**config.mk**
```make
export PLATFORM = asap7
export DESIGN_NAME = button_press_classifier
export DESIGN_NICKNAME = d
export VERILOG_FILES = /design/src/rtl/button_press_classifier.sv
export SDC_FILE = /design/constraint.sdc
export NUM_CORES = 1
export LEC_CHECK = 0
export CORE_UTILIZATION = 57
export CORNER = TC
export CTS_CLUSTER_SIZE = 8
export DETAILED_ROUTE_END_ITERATION = 10
export DONT_BUFFER_PORTS = 1
export PLACE_DENSITY = 0.87
export SETUP_SLACK_MARGIN = 30.0
export SLEW_MARGIN = 20
export SYNTH_ARGS = -nofsm -noshare
export SYNTH_HDL_FRONTEND = slang
export SYNTH_SLANG_ARGS = --single-unit
```
**constraint.sdc**
```tcl
# times in ps, capacitances in fF
create_clock -name clk -period 365 [get_ports clk]
set_input_delay 0 -clock clk [delete_from_list [all_inputs] [get_ports clk]]
set_output_delay 0 -clock clk [all_outputs]
set_load 0.5 [all_outputs]
```
**src/rtl/button_press_classifier.sv**
```systemverilog
// Turns debounced press/release pulses into single-click, double-click and
// long-press gesture pulses, with a long_held level and a busy flag.
module button_press_classifier #(
    parameter int LONG_TICKS = 50_000_000,
    parameter int GAP_TICKS  = 25_000_000,
    parameter int CNT_W      = 26
) (
    input  logic clk,
    input  logic reset_n,
    input  logic p_edge,
    input  logic n_edge,
    output logic single_click,
    output logic double_click,
    output logic long_press,
    output logic long_held,
    output logic busy
);

    typedef enum logic [2:0] {
        IDLE   = 3'd0,
        PRESS1 = 3'd1,
        HOLD   = 3'd2,
        GAP    = 3'd3,
        PRESS2 = 3'd4
    } state_t;

    localparam logic [CNT_W-1:0] LONG_LAST = CNT_W'(LONG_TICKS - 1);
    localparam logic [CNT_W-1:0] GAP_LAST  = CNT_W'(GAP_TICKS - 1);

    state_t           state_reg;
    logic [CNT_W-1:0] timer_reg;

    // Simultaneous press and release carry no information and are dropped.
    logic press;
    logic release_ev;
    assign press      = p_edge & ~n_edge;
    assign release_ev = n_edge & ~p_edge;

    always_ff @(posedge clk or negedge reset_n) begin
        if (!reset_n) begin
            state_reg    <= IDLE;
            timer_reg    <= '0;
            single_click <= 1'b0;
            double_click <= 1'b0;
            long_press   <= 1'b0;
            long_held    <= 1'b0;
            busy         <= 1'b0;
        end else begin
            single_click <= 1'b0;
            double_click <= 1'b0;
            long_press   <= 1'b0;
            case (state_reg)
                IDLE: begin
                    if (press) begin
                        state_reg <= PRESS1;
                        timer_reg <= '0;
                        busy      <= 1'b1;
                    end
                end
                PRESS1: begin
                    if (release_ev) begin
                        state_reg <= GAP;
                        timer_reg <= '0;
                    end else if (timer_reg == LONG_LAST) begin
                        state_reg  <= HOLD;
                        timer_reg  <= '0;
                        long_press <= 1'b1;
                        long_held  <= 1'b1;
                    end else begin
                        timer_reg <= timer_reg + CNT_W'(1);
                    end
                end
                // HOLD has no timeout, so the timer rests at zero here.
                HOLD: begin
                    if (release_ev) begin
                        state_reg <= IDLE;
                        long_held <= 1'b0;
                        busy      <= 1'b0;
                    end
                end
                GAP: begin
                    if (press) begin
                        state_reg <= PRESS2;
                        timer_reg <= '0;
                    end else if (timer_reg == GAP_LAST) begin
                        state_reg    <= IDLE;
                        timer_reg    <= '0;
                        single_click <= 1'b1;
                        busy         <= 1'b0;
                    end else begin
                        timer_reg <= timer_reg + CNT_W'(1);
                    end
                end
                PRESS2: begin
                    if (release_ev) begin
                        state_reg    <= IDLE;
                        timer_reg    <= '0;
                        double_click <= 1'b1;
                        busy         <= 1'b0;
                    end else if (timer_reg == LONG_LAST) begin
                        // First click is reported; the second becomes a long press.
                        state_reg    <= HOLD;
                        timer_reg    <= '0;
                        single_click <= 1'b1;
                        long_press   <= 1'b1;
                        long_held    <= 1'b1;
                    end else begin
                        timer_reg <= timer_reg + CNT_W'(1);
                    end
                end
                default: begin
                    state_reg <= IDLE;
                    timer_reg <= '0;
                    long_held <= 1'b0;
                    busy      <= 1'b0;
                end
            endcase
        end
    end

endmodule

```
==> Yosys cells after proc, flatten, opt, wreduce, memory -nomap -nowiden <==
Cells that the tools add are included.
{ "op_classes": {"order_cmp": 0, "n_shift": 0, "addsub": 1, "n_mux": 30, "div_mod_pow": 0, "n_reduce_logical": 8, "n_eq_ne": 14, "bitwise_logic": 7, "multipliers": 0} }
{ "op_table": {"columns": ["cell", "count"], "rows": [
  ["26-bit 2-to-1 mux", 5],
  ["26-bit one-hot mux with 4 select lines", 1],
  ["26-bit by 1-bit adder with 26-bit output (second input constant)", 1],
  ["26-bit by 25-bit == test with 1-bit output (second input constant)", 1],
  ["26-bit == test (second input constant)", 1],
  ["3-bit 2-to-1 mux", 7],
  ["3-bit one-hot mux with 5 select lines", 1],
  ["1-bit 2-to-1 mux", 13],
  ["2-bit != test (second input constant)", 5],
  ["3-bit by 2-bit == test with 1-bit output (second input constant)", 2],
  ["2-bit OR reduction", 3],
  ["1-bit inverter", 5],
  ["5-bit AND reduction", 1],
  ["2-bit by 1-bit != test with 1-bit output (second input constant)", 2],
  ["1-bit one-hot mux with 4 select lines", 1],
  ["4-bit AND reduction", 1],
  ["3-bit by 1-bit == test with 1-bit output (second input constant)", 1],
  ["3-bit == test (second input constant)", 1],
  ["3-bit logical NOT", 1],
  ["3-bit != test (second input constant)", 1],
  ["1-bit one-hot mux with 3 select lines", 1],
  ["3-bit AND reduction", 1],
  ["1-bit bitwise AND", 2],
  ["1-bit one-hot mux with 2 select lines", 1],
  ["2-bit AND reduction", 1]
]} }
{ "totals": {"in_bits": 4, "word_cells": 67, "rom_bits": 0, "ff_bits": 34, "latch_bits": 0, "mem_bits_rw": 0, "n_memories": 0} }

==> Logic depth before layout (Yosys ltp) <==
Gate-level depths: netlist (run 1).
{ "logic_depth": {"depth_word": 4, "mapped_depth": 9, "mapped_depth_nobuf": 6} }

==> Least setup slack after synthesis (run 1) <==
OpenSTA, ideal clock, no wires.
{ "synth_timing": {"path_kind": "reg-to-reg", "from": "reg timer_reg[5]", "to": "reg timer_reg[12]", "stages_incl_launch_ff": 9, "setup_time_ps": 8.5, "path_slack_ps": -1.1, "required_ps": 356.5, "arrival_ps": 357.6, "path_buffers": 2, "path_cell_list": "DFFASRHQNx1 > OR4x1 > OR3x2 > OR5x1 > OA21x2 > BUFx6f > OR2x6 > BUFx6f > OA211x2"} }
{ "synth_via": {"elab_chain_len": 4, "elab_cells_between_ends": 8, "cone_classes": "add/sub (1); eq/ne (2); mux (5)"} }
{ "synth_lines": {"columns": ["element", "line_no", "source"], "rows": [
  ["start, declared", "31", "logic [CNT_W-1:0] timer_reg;"],
  ["start signal, assigned", "70", "timer_reg <= timer_reg + CNT_W'(1);"],
  ["start signal, assigned", "91", "timer_reg <= timer_reg + CNT_W'(1);"],
  ["start signal, assigned", "108", "timer_reg <= timer_reg + CNT_W'(1);"],
  ["26-bit by 1-bit adder with 26-bit output, or another cell as far along", "70, 91, 108", null],
  ["26-bit 2-to-1 mux, on equally long branches", "85, 64, 100", null],
  ["26-bit 2-to-1 mux, on equally long branches", "82, 95", null],
  ["26-bit one-hot mux with 4 select lines (*)", "52", "case (state_reg)"]
]} }
Every way passes the cells marked *; elsewhere a longest branch is shown, timed or not.
A chain may end at the register's enable or synchronous reset.

==> Worst setup path after layout (run 1) <==
{ "layout_timing": {"from": "reg timer_reg[2]", "to": "reg timer_reg[21]"} }
The elaborated chain is that of the path after synthesis.

==> results of run 1 <==
synth_stat cells (2+ instances only):
library cell,n
BUFx6f,2
AOI22x1,2
NAND2x1,5
OA22x2,2
INVx1,27
OA211x2,12
OAI21x1,9
OR3x1,11
XOR2x2,5
XNOR2x2,3
NOR2x1,10
OR2x2,4
BUFx2,8
AOI21x1,4
AND3x1,10
AO32x1,3
AND5x1,2
AND4x1,3
OAI22x1,2
OR5x1,4
AND2x2,8
AO21x1,7
OA21x2,12
AO221x1,4
DFFASRHQNx1,34
OR4x1,12
report_power, final:
part | switching (mW) | total (mW) | internal (mW)
clock | 0.0421 | 0.0601 | 0.0180
combinational | 0.0919 | 0.154 | 0.0626
sequential | 0.00763 | 0.0904 | 0.0827
metal layers:
metal | GRT usage [%] | up-vias | part of all wire [%]
M7 | 0 | - | 0
M6 | 0 | 0 | 0
M5 | 1.82 | 0 | 1.4
M4 | 2.27 | 9 | 11
M3 | 17.8 | 164 | 54
M2 | 18.7 | 1271 | 33
M1 | - | 865 | -
worst max-delay path, stage by stage, from the launching register on:
cell,delay (ps)
DFFASRHQNx1,68
OR4x1,51
OR4x1,56
OR5x1,59
OR2x2,33
XOR2x2,34
OA21x2,21
per-stage QoR:
stage / instance area (um2) / utilization [%] / hold WS, ps
final: 36.2 / 71.3 / -1.54
after floorplan: 31.6 / - / -21.2
after CTS: 35.6 / 70.0 / 0.557
after detailed placement: 33.5 / 66.0 / -20.5
after global placement: 33.5 / 66.0 / -20.4
after global routing: 36.2 / 71.3 / 0.634
area by class of cell:
type	instances	area, um2	area share [%]
multi-input combinational	140	15.3	42.1
sequential	34	12.9	35.6
timing repair buffer	39	3.27	9.02
tap	52	1.52	4.19
tie	34	1.49	4.11
inverter	27	1.18	3.26
clock buffer	5	0.365	1.01
clock inverter	3	0.248	0.684
worst paths after layout:
check                                    startpoint                   endpoint  slack (ps)
setup / recovery           timer_reg[2]$_DFFE_PN0P_  timer_reg[21]$_DFFE_PN0P_          26
hold / removal                              reset_n  timer_reg[19]$_DFFE_PN0P_          -2
setup reg to reg           timer_reg[2]$_DFFE_PN0P_  timer_reg[21]$_DFFE_PN0P_          26
hold reg to reg            timer_reg[5]$_DFFE_PN0P_   timer_reg[5]$_DFFE_PN0P_          75
max in group asynchronous                   reset_n  timer_reg[10]$_DFFE_PN0P_         333
min in group clk                             n_edge     single_click$_DFF_PN0_           5
cell families (layout without fill, tap and decap cells):
kind of cell,Yosys count,after routing,share of synthesized area [%]
AO/OA/AOI/OAI,59,59,22.8
flip-flops,34,34,42.8
AND/OR/NAND/NOR,72,73,22.8
other,1,34,0.145
XOR/XNOR,8,8,4.26
buffers and inverters,38,74,7.21
timing repair:
| action | CTS | global route |
|---|---|---|
| pin swaps | 3 | 10 |
| hold buffers | 9 | 1 |
| gates resized for setup | 0 | 2 |
| gates cloned | 0 | 1 |
| setup buffers | 9 | 4 |
| endpoints found under the setup margin | 22 | 22 |
| endpoints found under the hold margin | 46 | 1 |
==> key figures, run 1 <==
Timing
  – Worst hold slack: -1.54 ps
  – Tcrit/Tclk final: 92.8%
  – Fin. Hold Viols: 3
  – RSZ-0062 raised after global routing: yes
  – Worst-Margin Slew: 143 ps
  – Final Setup Violations: 0
  – Max Clk Rate: 2950 MHz
  – Setup TNS Final: 0 ps
  – Slew headroom: 55.2%
  – Final Critical Period: 339 ps
  – Fin. max-slew vios: 0
  – Clock skew: 5.30 ps
  – Final worst slack: 26.1 ps

Pwr
  – Pleak: 28.7 nW
  – Tot Pwr: 0.305 mW
  – Power per standard cell area: 8420 nW/um2
  – Max IR drop VDD: 2280 uV

Logic synthesis
  – Post-synthesis register bit count: 34
  – Leading area contributor after synthesis: DFFASRHQNx1
  – Synth Instances: 212
  – Synth warnings: 1
  – Main flop type after synthesis: DFFASRHQNx1
  – Post-synth ARST share: 100%
  – Post-synth top area share: 42.8%
  – Mapped cell area: 30.1 um2
  – Post-synthesis sequential area ratio: 42.8%
  – Syn avg cell area: 0.142 um2
  – Top post-synthesis cells by area: DFFASRHQNx1, OA211x2, OA21x2, OR4x1, INVx1
  – Yosys cell types: 33

Floorplanning
  – Row count: 26
  – Core Area: 50.8 um2
  – Starting density of the core: 59.3%
  – Die extent in x: 9.27 um
  – Die Footprint: 86.0 um2
  – Die Span Y: 9.27 um
  – Ports: 9

GRT
  – Largest net degree at the start of global routing: 35
  – GRT overflow: 0
  – Vias in the first global route: 2,100
  – Global-route wire length before repair: 945 um
  – GRT Overall Usage: 8.37%

Clocking
  – CTS tree: built
  – Sinks on Clock Net: 34
  – H-tree depth: 2
  – Clock tree buffer depth: 2
  – Clk slew on worst S/H paths: 36 ps
  – Clock Root Buffer: BUFx2
  – CTS Buf Count: 5
  – Worst skew pair latency: 54 ps

Placement
  – Final HPWL DP: 396 um
  – Pre-CTS WS: 23.9 ps
  – Routability-driven placement congestion ratio: 0.550
  – Input/output buffers: 0
  – Placed insts: 302

Run status
  – Failing checks: negative hold slack
  – Outcome: complete, but fails checks

Final layout
  – Share of layout cells above drive strength 1: 34.8%
  – Area grow syn2layout: 20.2%
  – # diodes: 0
  – Most frequent cells in the layout: DFFASRHQNx1, TIEHIx1, BUFx3
  – Max reg flops: 26
  – Layout fillers: 258
  – Final nets: 285
  – Non-Filler Instances: 334

Worst setup path
  – R2r worst-path depth: 6
  – Worst-path fanout max: 5
  – Setup crit end kind: register
  – Critical Path RT: 403 ps
  – Data arrival time of the worst path: 377 ps
  – Worst Setup Start Kind: register
  – Setup CP Type: reg2reg

Drt
  – Iteration-0 DRC Markers: 63
  – DRT Wirelength: 575 um
  – First-pass iteration count of the detailed router: 3
  – Vias: 2,309
  – M4 WL post-DR: 63 um
  – Post-route ant nets: 0
  – DRC: 0
  – DRT M2 WL: 192 um
  – DR WL M3: 311 um
  – Vias/cell: 6.91
  – Wirelength per Cell: 1.72 um

Run
  – Max-cap violations: 0

Hold path
  – Worst min path class: in2async
(Power assumes the default switching activity.)
==> run 2: changes to the inputs <==
Settings changed: CORE_ASPECT_RATIO set to 0.6.
==> run 2 against run 1 <==
- the flow now finishes without violations
- hold slack gained 2.5 ps
- worst setup slack gained 3.1 ps
- clock power is 22% higher
- final cell count is 2.1% lower
- global-route usage up 0.19 points
- clock skew down 0.15 ps
- critical endpoint is now timer_reg[9]$_DFFE_PN0P_
- largest power group unchanged
- highest routed layer unchanged
==> key figures, run 2 (synthesized netlist as in run 1, its figures left out) <==
Worst setup path
  – Critical Path Start: timer_reg[8]$_DFFE_PN0P_
  – Worst-path fanout max: 11
  – Critical Path Max Stage Delay: 73 ps
  – Critical Path RT: 412 ps
  – RR Startpoint: timer_reg[8]$_DFFE_PN0P_
  – Worst Setup Start Kind: register
  – Slowest stage cell, crit path: DFFASRHQNx1
  – Data arrival time of the worst path: 383 ps
  – R2r worst-path depth: 7
  – Most used cell, CP: AND4x1
  – Setup CP Type: reg2reg
  – Reg-to-reg slack, setup: 29 ps
  – Setup crit end kind: register
  – Critical path cell sequence: AND4x1, AND5x1, AND4x1, NOR2x1, BUFx3, OA22x2, AO21x1
  – Reg-to-reg endpoint: timer_reg[9]$_DFFE_PN0P_

Floorplanning
  – Core Area: 50.4 um2
  – Die extent in x: 11.4 um
  – Row count: 20
  – Die Footprint: 86.9 um2
  – Ports: 9
  – Starting density of the core: 59.7%
  – Die Span Y: 7.63 um

Clocking
  – Clock tree buffer depth: 2
  – Clock Root Buffer: BUFx2
  – Clk slew on worst S/H paths: 33 ps
  – Worst skew pair latency: 52 ps
  – Sinks on Clock Net: 34
  – H-tree depth: 2
  – CTS tree: built
  – CTS Buf Count: 5

Pwr
  – Tot Pwr: 0.318 mW
  – Psw: 0.136 mW
  – Max IR drop VDD: 4400 uV
  – Flop pwr share: 28.5%
  – Sw frac: 42.6%
  – Gate power share: 48.5%
  – Pleak: 29.6 nW
  – Power per standard cell area: 8740 nW/um2
  – Pint: 0.183 mW
  – Clk pwr share: 23.0%

Drt
  – DRT Wirelength: 605 um
  – M4 WL post-DR: 79 um
  – Vias/cell: 7.18
  – Wirelength per Cell: 1.85 um
  – DR WL M3: 283 um
  – Iteration-0 DRC Markers: 88
  – Post-route ant nets: 0
  – DRC: 0
  – Top routing layer in use: M5
  – Vias: 2,348
  – First-pass iteration count of the detailed router: 4
  – DRT M2 WL: 231 um

Final layout
  – Most frequent cells in the layout: DFFASRHQNx1, TIEHIx1, INVx1, BUFx3, BUFx2
  – Final nets: 290
  – Share of layout cells above drive strength 1: 35.5%
  – Layout fillers: 245
  – Area grow syn2layout: 20.9%
  – # diodes: 0
  – Fin util: 72.2%
  – Max reg flops: 26

Timing
  – Worst-Margin Slew: 147 ps
  – Final Setup Violations: 0
  – Clock skew: 5.15 ps
  – RSZ-0062 raised after global routing: yes
  – Setup TNS Final: 0 ps
  – Slew headroom: 54.1%
  – Max Clk Rate: 2980 MHz
  – Final Critical Period: 336 ps
  – Final worst slack: 29.2 ps
  – Tcrit/Tclk final: 92.0%
  – Fin. Hold Viols: 0
  – Fin. max-slew vios: 0

GRT
  – Global-route wire length before repair: 946 um
  – GRT overflow: 0
  – Largest net degree at the start of global routing: 35
  – Vias in the first global route: 2,031
  – GRT Overall Usage: 8.57%

Placement
  – Routability-driven placement congestion ratio: 0.544
  – Pre-CTS WS: 19.2 ps
  – Final HPWL DP: 396 um
  – Input/output buffers: 0

Run
  – Max-cap violations: 0

Hold path
  – Worst min path class: in2async

Run status
  – Outcome: finished, final reports clean
-- run 2: cell type report --
cell class / instances / area, um2 / share of cell area (%)
multi-input combinational: 141 / 15.3 / 42.0
sequential: 34 / 12.9 / 35.4
timing repair buffer: 43 / 3.60 / 9.88
tie: 34 / 1.49 / 4.08
inverter: 27 / 1.18 / 3.24
tap: 40 / 1.17 / 3.20
clock buffer: 8 / 0.816 / 2.24
-- run 2: power by group through the flow --
stage | combinational (mW) | clock [mW] | sequential (mW)
after floorplan | 0.126 | 0 | 0.0936
after global placement | 0.132 | 0 | 0.0934
after detailed placement | 0.133 | 0 | 0.0939
after CTS | 0.143 | 0.0737 | 0.0907
after global routing | 0.161 | 0.0775 | 0.0915
final | 0.154 | 0.0733 | 0.0907
-- run 2: per-layer routing --
layer	global-route usage, %	vias up
M1	-	876
M6	0	0
M3	15.5	191
M4	3.08	16
M7	0	-
M2	21.9	1265
M5	1.83	0
-- run 2: worst max-delay path: cells and delay by family (launching register included) --
kind                   cells  cell delay, ps
DFF                        1              73
buffers and inverters      1              38
AOI/OAI and AO/OA          2              47
and+or+nand+nor            4             173
-- run 2: per-stage QoR --
stage / std cells / area [um2] / hold WS (ps)
after floorplan: 245 / 31.6 / -21.2
after global placement: 290 / 33.2 / -20.2
after detailed placement: 290 / 33.2 / -20.4
after CTS: 321 / 35.8 / 0.743
after global routing: 327 / 36.4 / 0.330
final: 327 / 36.4 / 0.929
-- run 2: worst max-delay path by stage --
stage | cells after the start | slack [ps] | to
6_report | 7 | 29 | timer_reg[9]$_DFFE_PN0P_
5_1_grt | 6 | 24 | timer_reg[16]$_DFFE_PN0P_
4_1_cts | 6 | 30 | timer_reg[16]$_DFFE_PN0P_
3_5_place_dp | 6 | 19 | timer_reg[14]$_DFFE_PN0P_
3_3_place_gp | 6 | 22 | timer_reg[22]$_DFFE_PN0P_
2_1_floorplan | 8 | 8 | timer_reg[12]$_DFFE_PN0P_
-- run 2: what timing repair did --
item                                    CTS  global route
endpoints found under the setup margin   22            20
gates cloned                              0             2
setup buffers                             8             4
pin swaps                                 6            12
hold endpoints to repair                 43             0
resized for setup                         0             1
hold buffers                             15             0
==> run 3: changes to the inputs <==
Settings changed: PLACE_DENSITY 0.87 to 0.81.
==> run 3 against run 2 <==
- wire length shrank 0.33%
- sequential share of layout area grew 0.31 points
- sequential power shrank 0.7%
- maximum frequency shrank 0.69%
- non-clock buffer count shrank 2
- count of clock-buffer cells in the layout is the same
- hold slack lost 0.53 ps
- critical path type unchanged
- largest power group unchanged
- highest routed layer unchanged
==> key figures, run 3 (synthesized netlist as in run 1, its figures left out) <==
Drt
  – Iteration-0 DRC Markers: 63
  – Vias: 2,360
  – First-pass iteration count of the detailed router: 4
  – DRT M2 WL: 242 um
  – Top routing layer in use: M5
  – M4 WL post-DR: 85 um
  – Wirelength per Cell: 1.87 um
  – Vias/cell: 7.31
  – DR WL M3: 265 um
  – DRC: 0
  – Post-route ant nets: 0
  – DRT Wirelength: 603 um

Clocking
  – Worst skew pair latency: 52 ps
  – Sinks on Clock Net: 34
  – Clk slew on worst S/H paths: 30 ps
  – Post-CTS resize count: 0
  – CTS Buf Count: 5
  – CTS tree: built
  – Clock Root Buffer: BUFx2
  – H-tree depth: 2
  – Clock tree buffer depth: 2

Worst setup path
  – Setup crit end kind: register
  – Setup CP Type: reg2reg
  – Critical Path RT: 401 ps
  – Worst-path fanout max: 5
  – Data arrival time of the worst path: 374 ps
  – Worst Setup Start Kind: register

Floorplanning
  – Die extent in x: 11.4 um
  – Die Footprint: 86.9 um2
  – Die Span Y: 7.63 um
  – Starting density of the core: 59.7%
  – Ports: 9
  – Core Area: 50.4 um2
  – Row count: 20

GRT
  – Global-route wire length before repair: 958 um
  – GRT Overall Usage: 8.69%
  – Vias in the first global route: 1,980
  – Largest net degree at the start of global routing: 35
  – GRT overflow: 0

Pwr
  – Pleak: 29.0 nW
  – Tot Pwr: 0.316 mW
  – Max IR drop VDD: 4480 uV
  – Power per standard cell area: 8740 nW/um2

Timing
  – Fin. Hold Viols: 0
  – Final worst slack: 26.8 ps
  – Final Critical Period: 338 ps
  – Fin. max-slew vios: 0
  – Final Setup Violations: 0
  – Clock skew: 4.64 ps
  – RSZ-0062 raised after global routing: yes
  – Max Clk Rate: 2960 MHz
  – Slew headroom: 53.5%
  – Setup TNS Final: 0 ps
  – Worst hold slack: 0.401 ps
  – Worst-Margin Slew: 149 ps
  – Tcrit/Tclk final: 92.6%

Final layout
  – Area grow syn2layout: 19.8%
  – Most frequent cells in the layout: DFFASRHQNx1, TIEHIx1, INVx1
  – Share of layout cells above drive strength 1: 34.6%
  – Max reg flops: 26
  – Fin util: 71.6%
  – Layout fillers: 242
  – # diodes: 0
  – Final nets: 286

Run status
  – Outcome: finished, final reports clean

Placement
  – Input/output buffers: 0
  – Routability-driven placement congestion ratio: 0.562
  – Final HPWL DP: 411 um
  – Pre-CTS WS: 21.8 ps

Hold path
  – Worst min path class: in2async

Run
  – Max-cap violations: 0
[run 3: worst max-delay path, cell delays in order (launching register included)]
cell and delay [ps]:
DFFASRHQNx1 65, OR4x1 52, OR4x1 55, OR5x1 60, OR2x2 33, XOR2x2 34
OA21x2 22
[run 3: final cells by class]
type / count / area (um2) / share of cell area, %
multi-input cells: 139 / 15.0 / 41.6
well taps: 40 / 1.17 / 3.23
repair buffers: 41 / 3.47 / 9.61
clock buffers: 8 / 0.889 / 2.46
inverters: 27 / 1.18 / 3.27
flip-flops and latches: 34 / 12.9 / 35.7
tie cells: 34 / 1.49 / 4.12
[run 3: final timing paths]
kind | start | endpoint | slack [ps] | depth (start not counted)
worst max-delay path | timer_reg[2]$_DFFE_PN0P_ | timer_reg[21]$_DFFE_PN0P_ | 27 | 6
worst min-delay path | reset_n | state_reg[0]$_DFFE_PN0P_ | 0.4 | 3
worst max register to register | timer_reg[2]$_DFFE_PN0P_ | timer_reg[21]$_DFFE_PN0P_ | 27 | 6
worst min register to register | timer_reg[5]$_DFFE_PN0P_ | timer_reg[5]$_DFFE_PN0P_ | 73 | 2
max in group asynchronous | reset_n | timer_reg[10]$_DFFE_PN0P_ | 325 | 3
min in group clk | p_edge | state_reg[2]$_DFFE_PN0P_ | 9 | 4
[run 3: layer usage]
layer  vias up  track usage (%)
M3         194             14.8
M1         866                -
M2        1280             24.4
M5           0             1.43
M6           0                0
M7           -                0
M4          20             2.47
[run 3: where the power goes]
group / internal, mW / switching (mW) / total [mW]
clock: 0.0412 / 0.0355 / 0.0767
sequential: 0.0829 / 0.00713 / 0.0901
combinational: 0.0576 / 0.0914 / 0.149
total: 0.182 / 0.134 / 0.316
[run 3: through the flow]
step	cells	cell area [um2]
CTS	320	35.8
global route	323	36.1
detailed placement	291	33.2
floorplan	245	31.6
finish	323	36.1
global placement	291	33.2
[run 3: timing repair]
item / 4_1_cts / 5_1_grt
setup endpoints to repair: 22 / 15
hold buffers: 15 / 1
hold endpoints to repair: 43 / 1
setup buffers: 6 / 2
pin swaps: 1 / 8
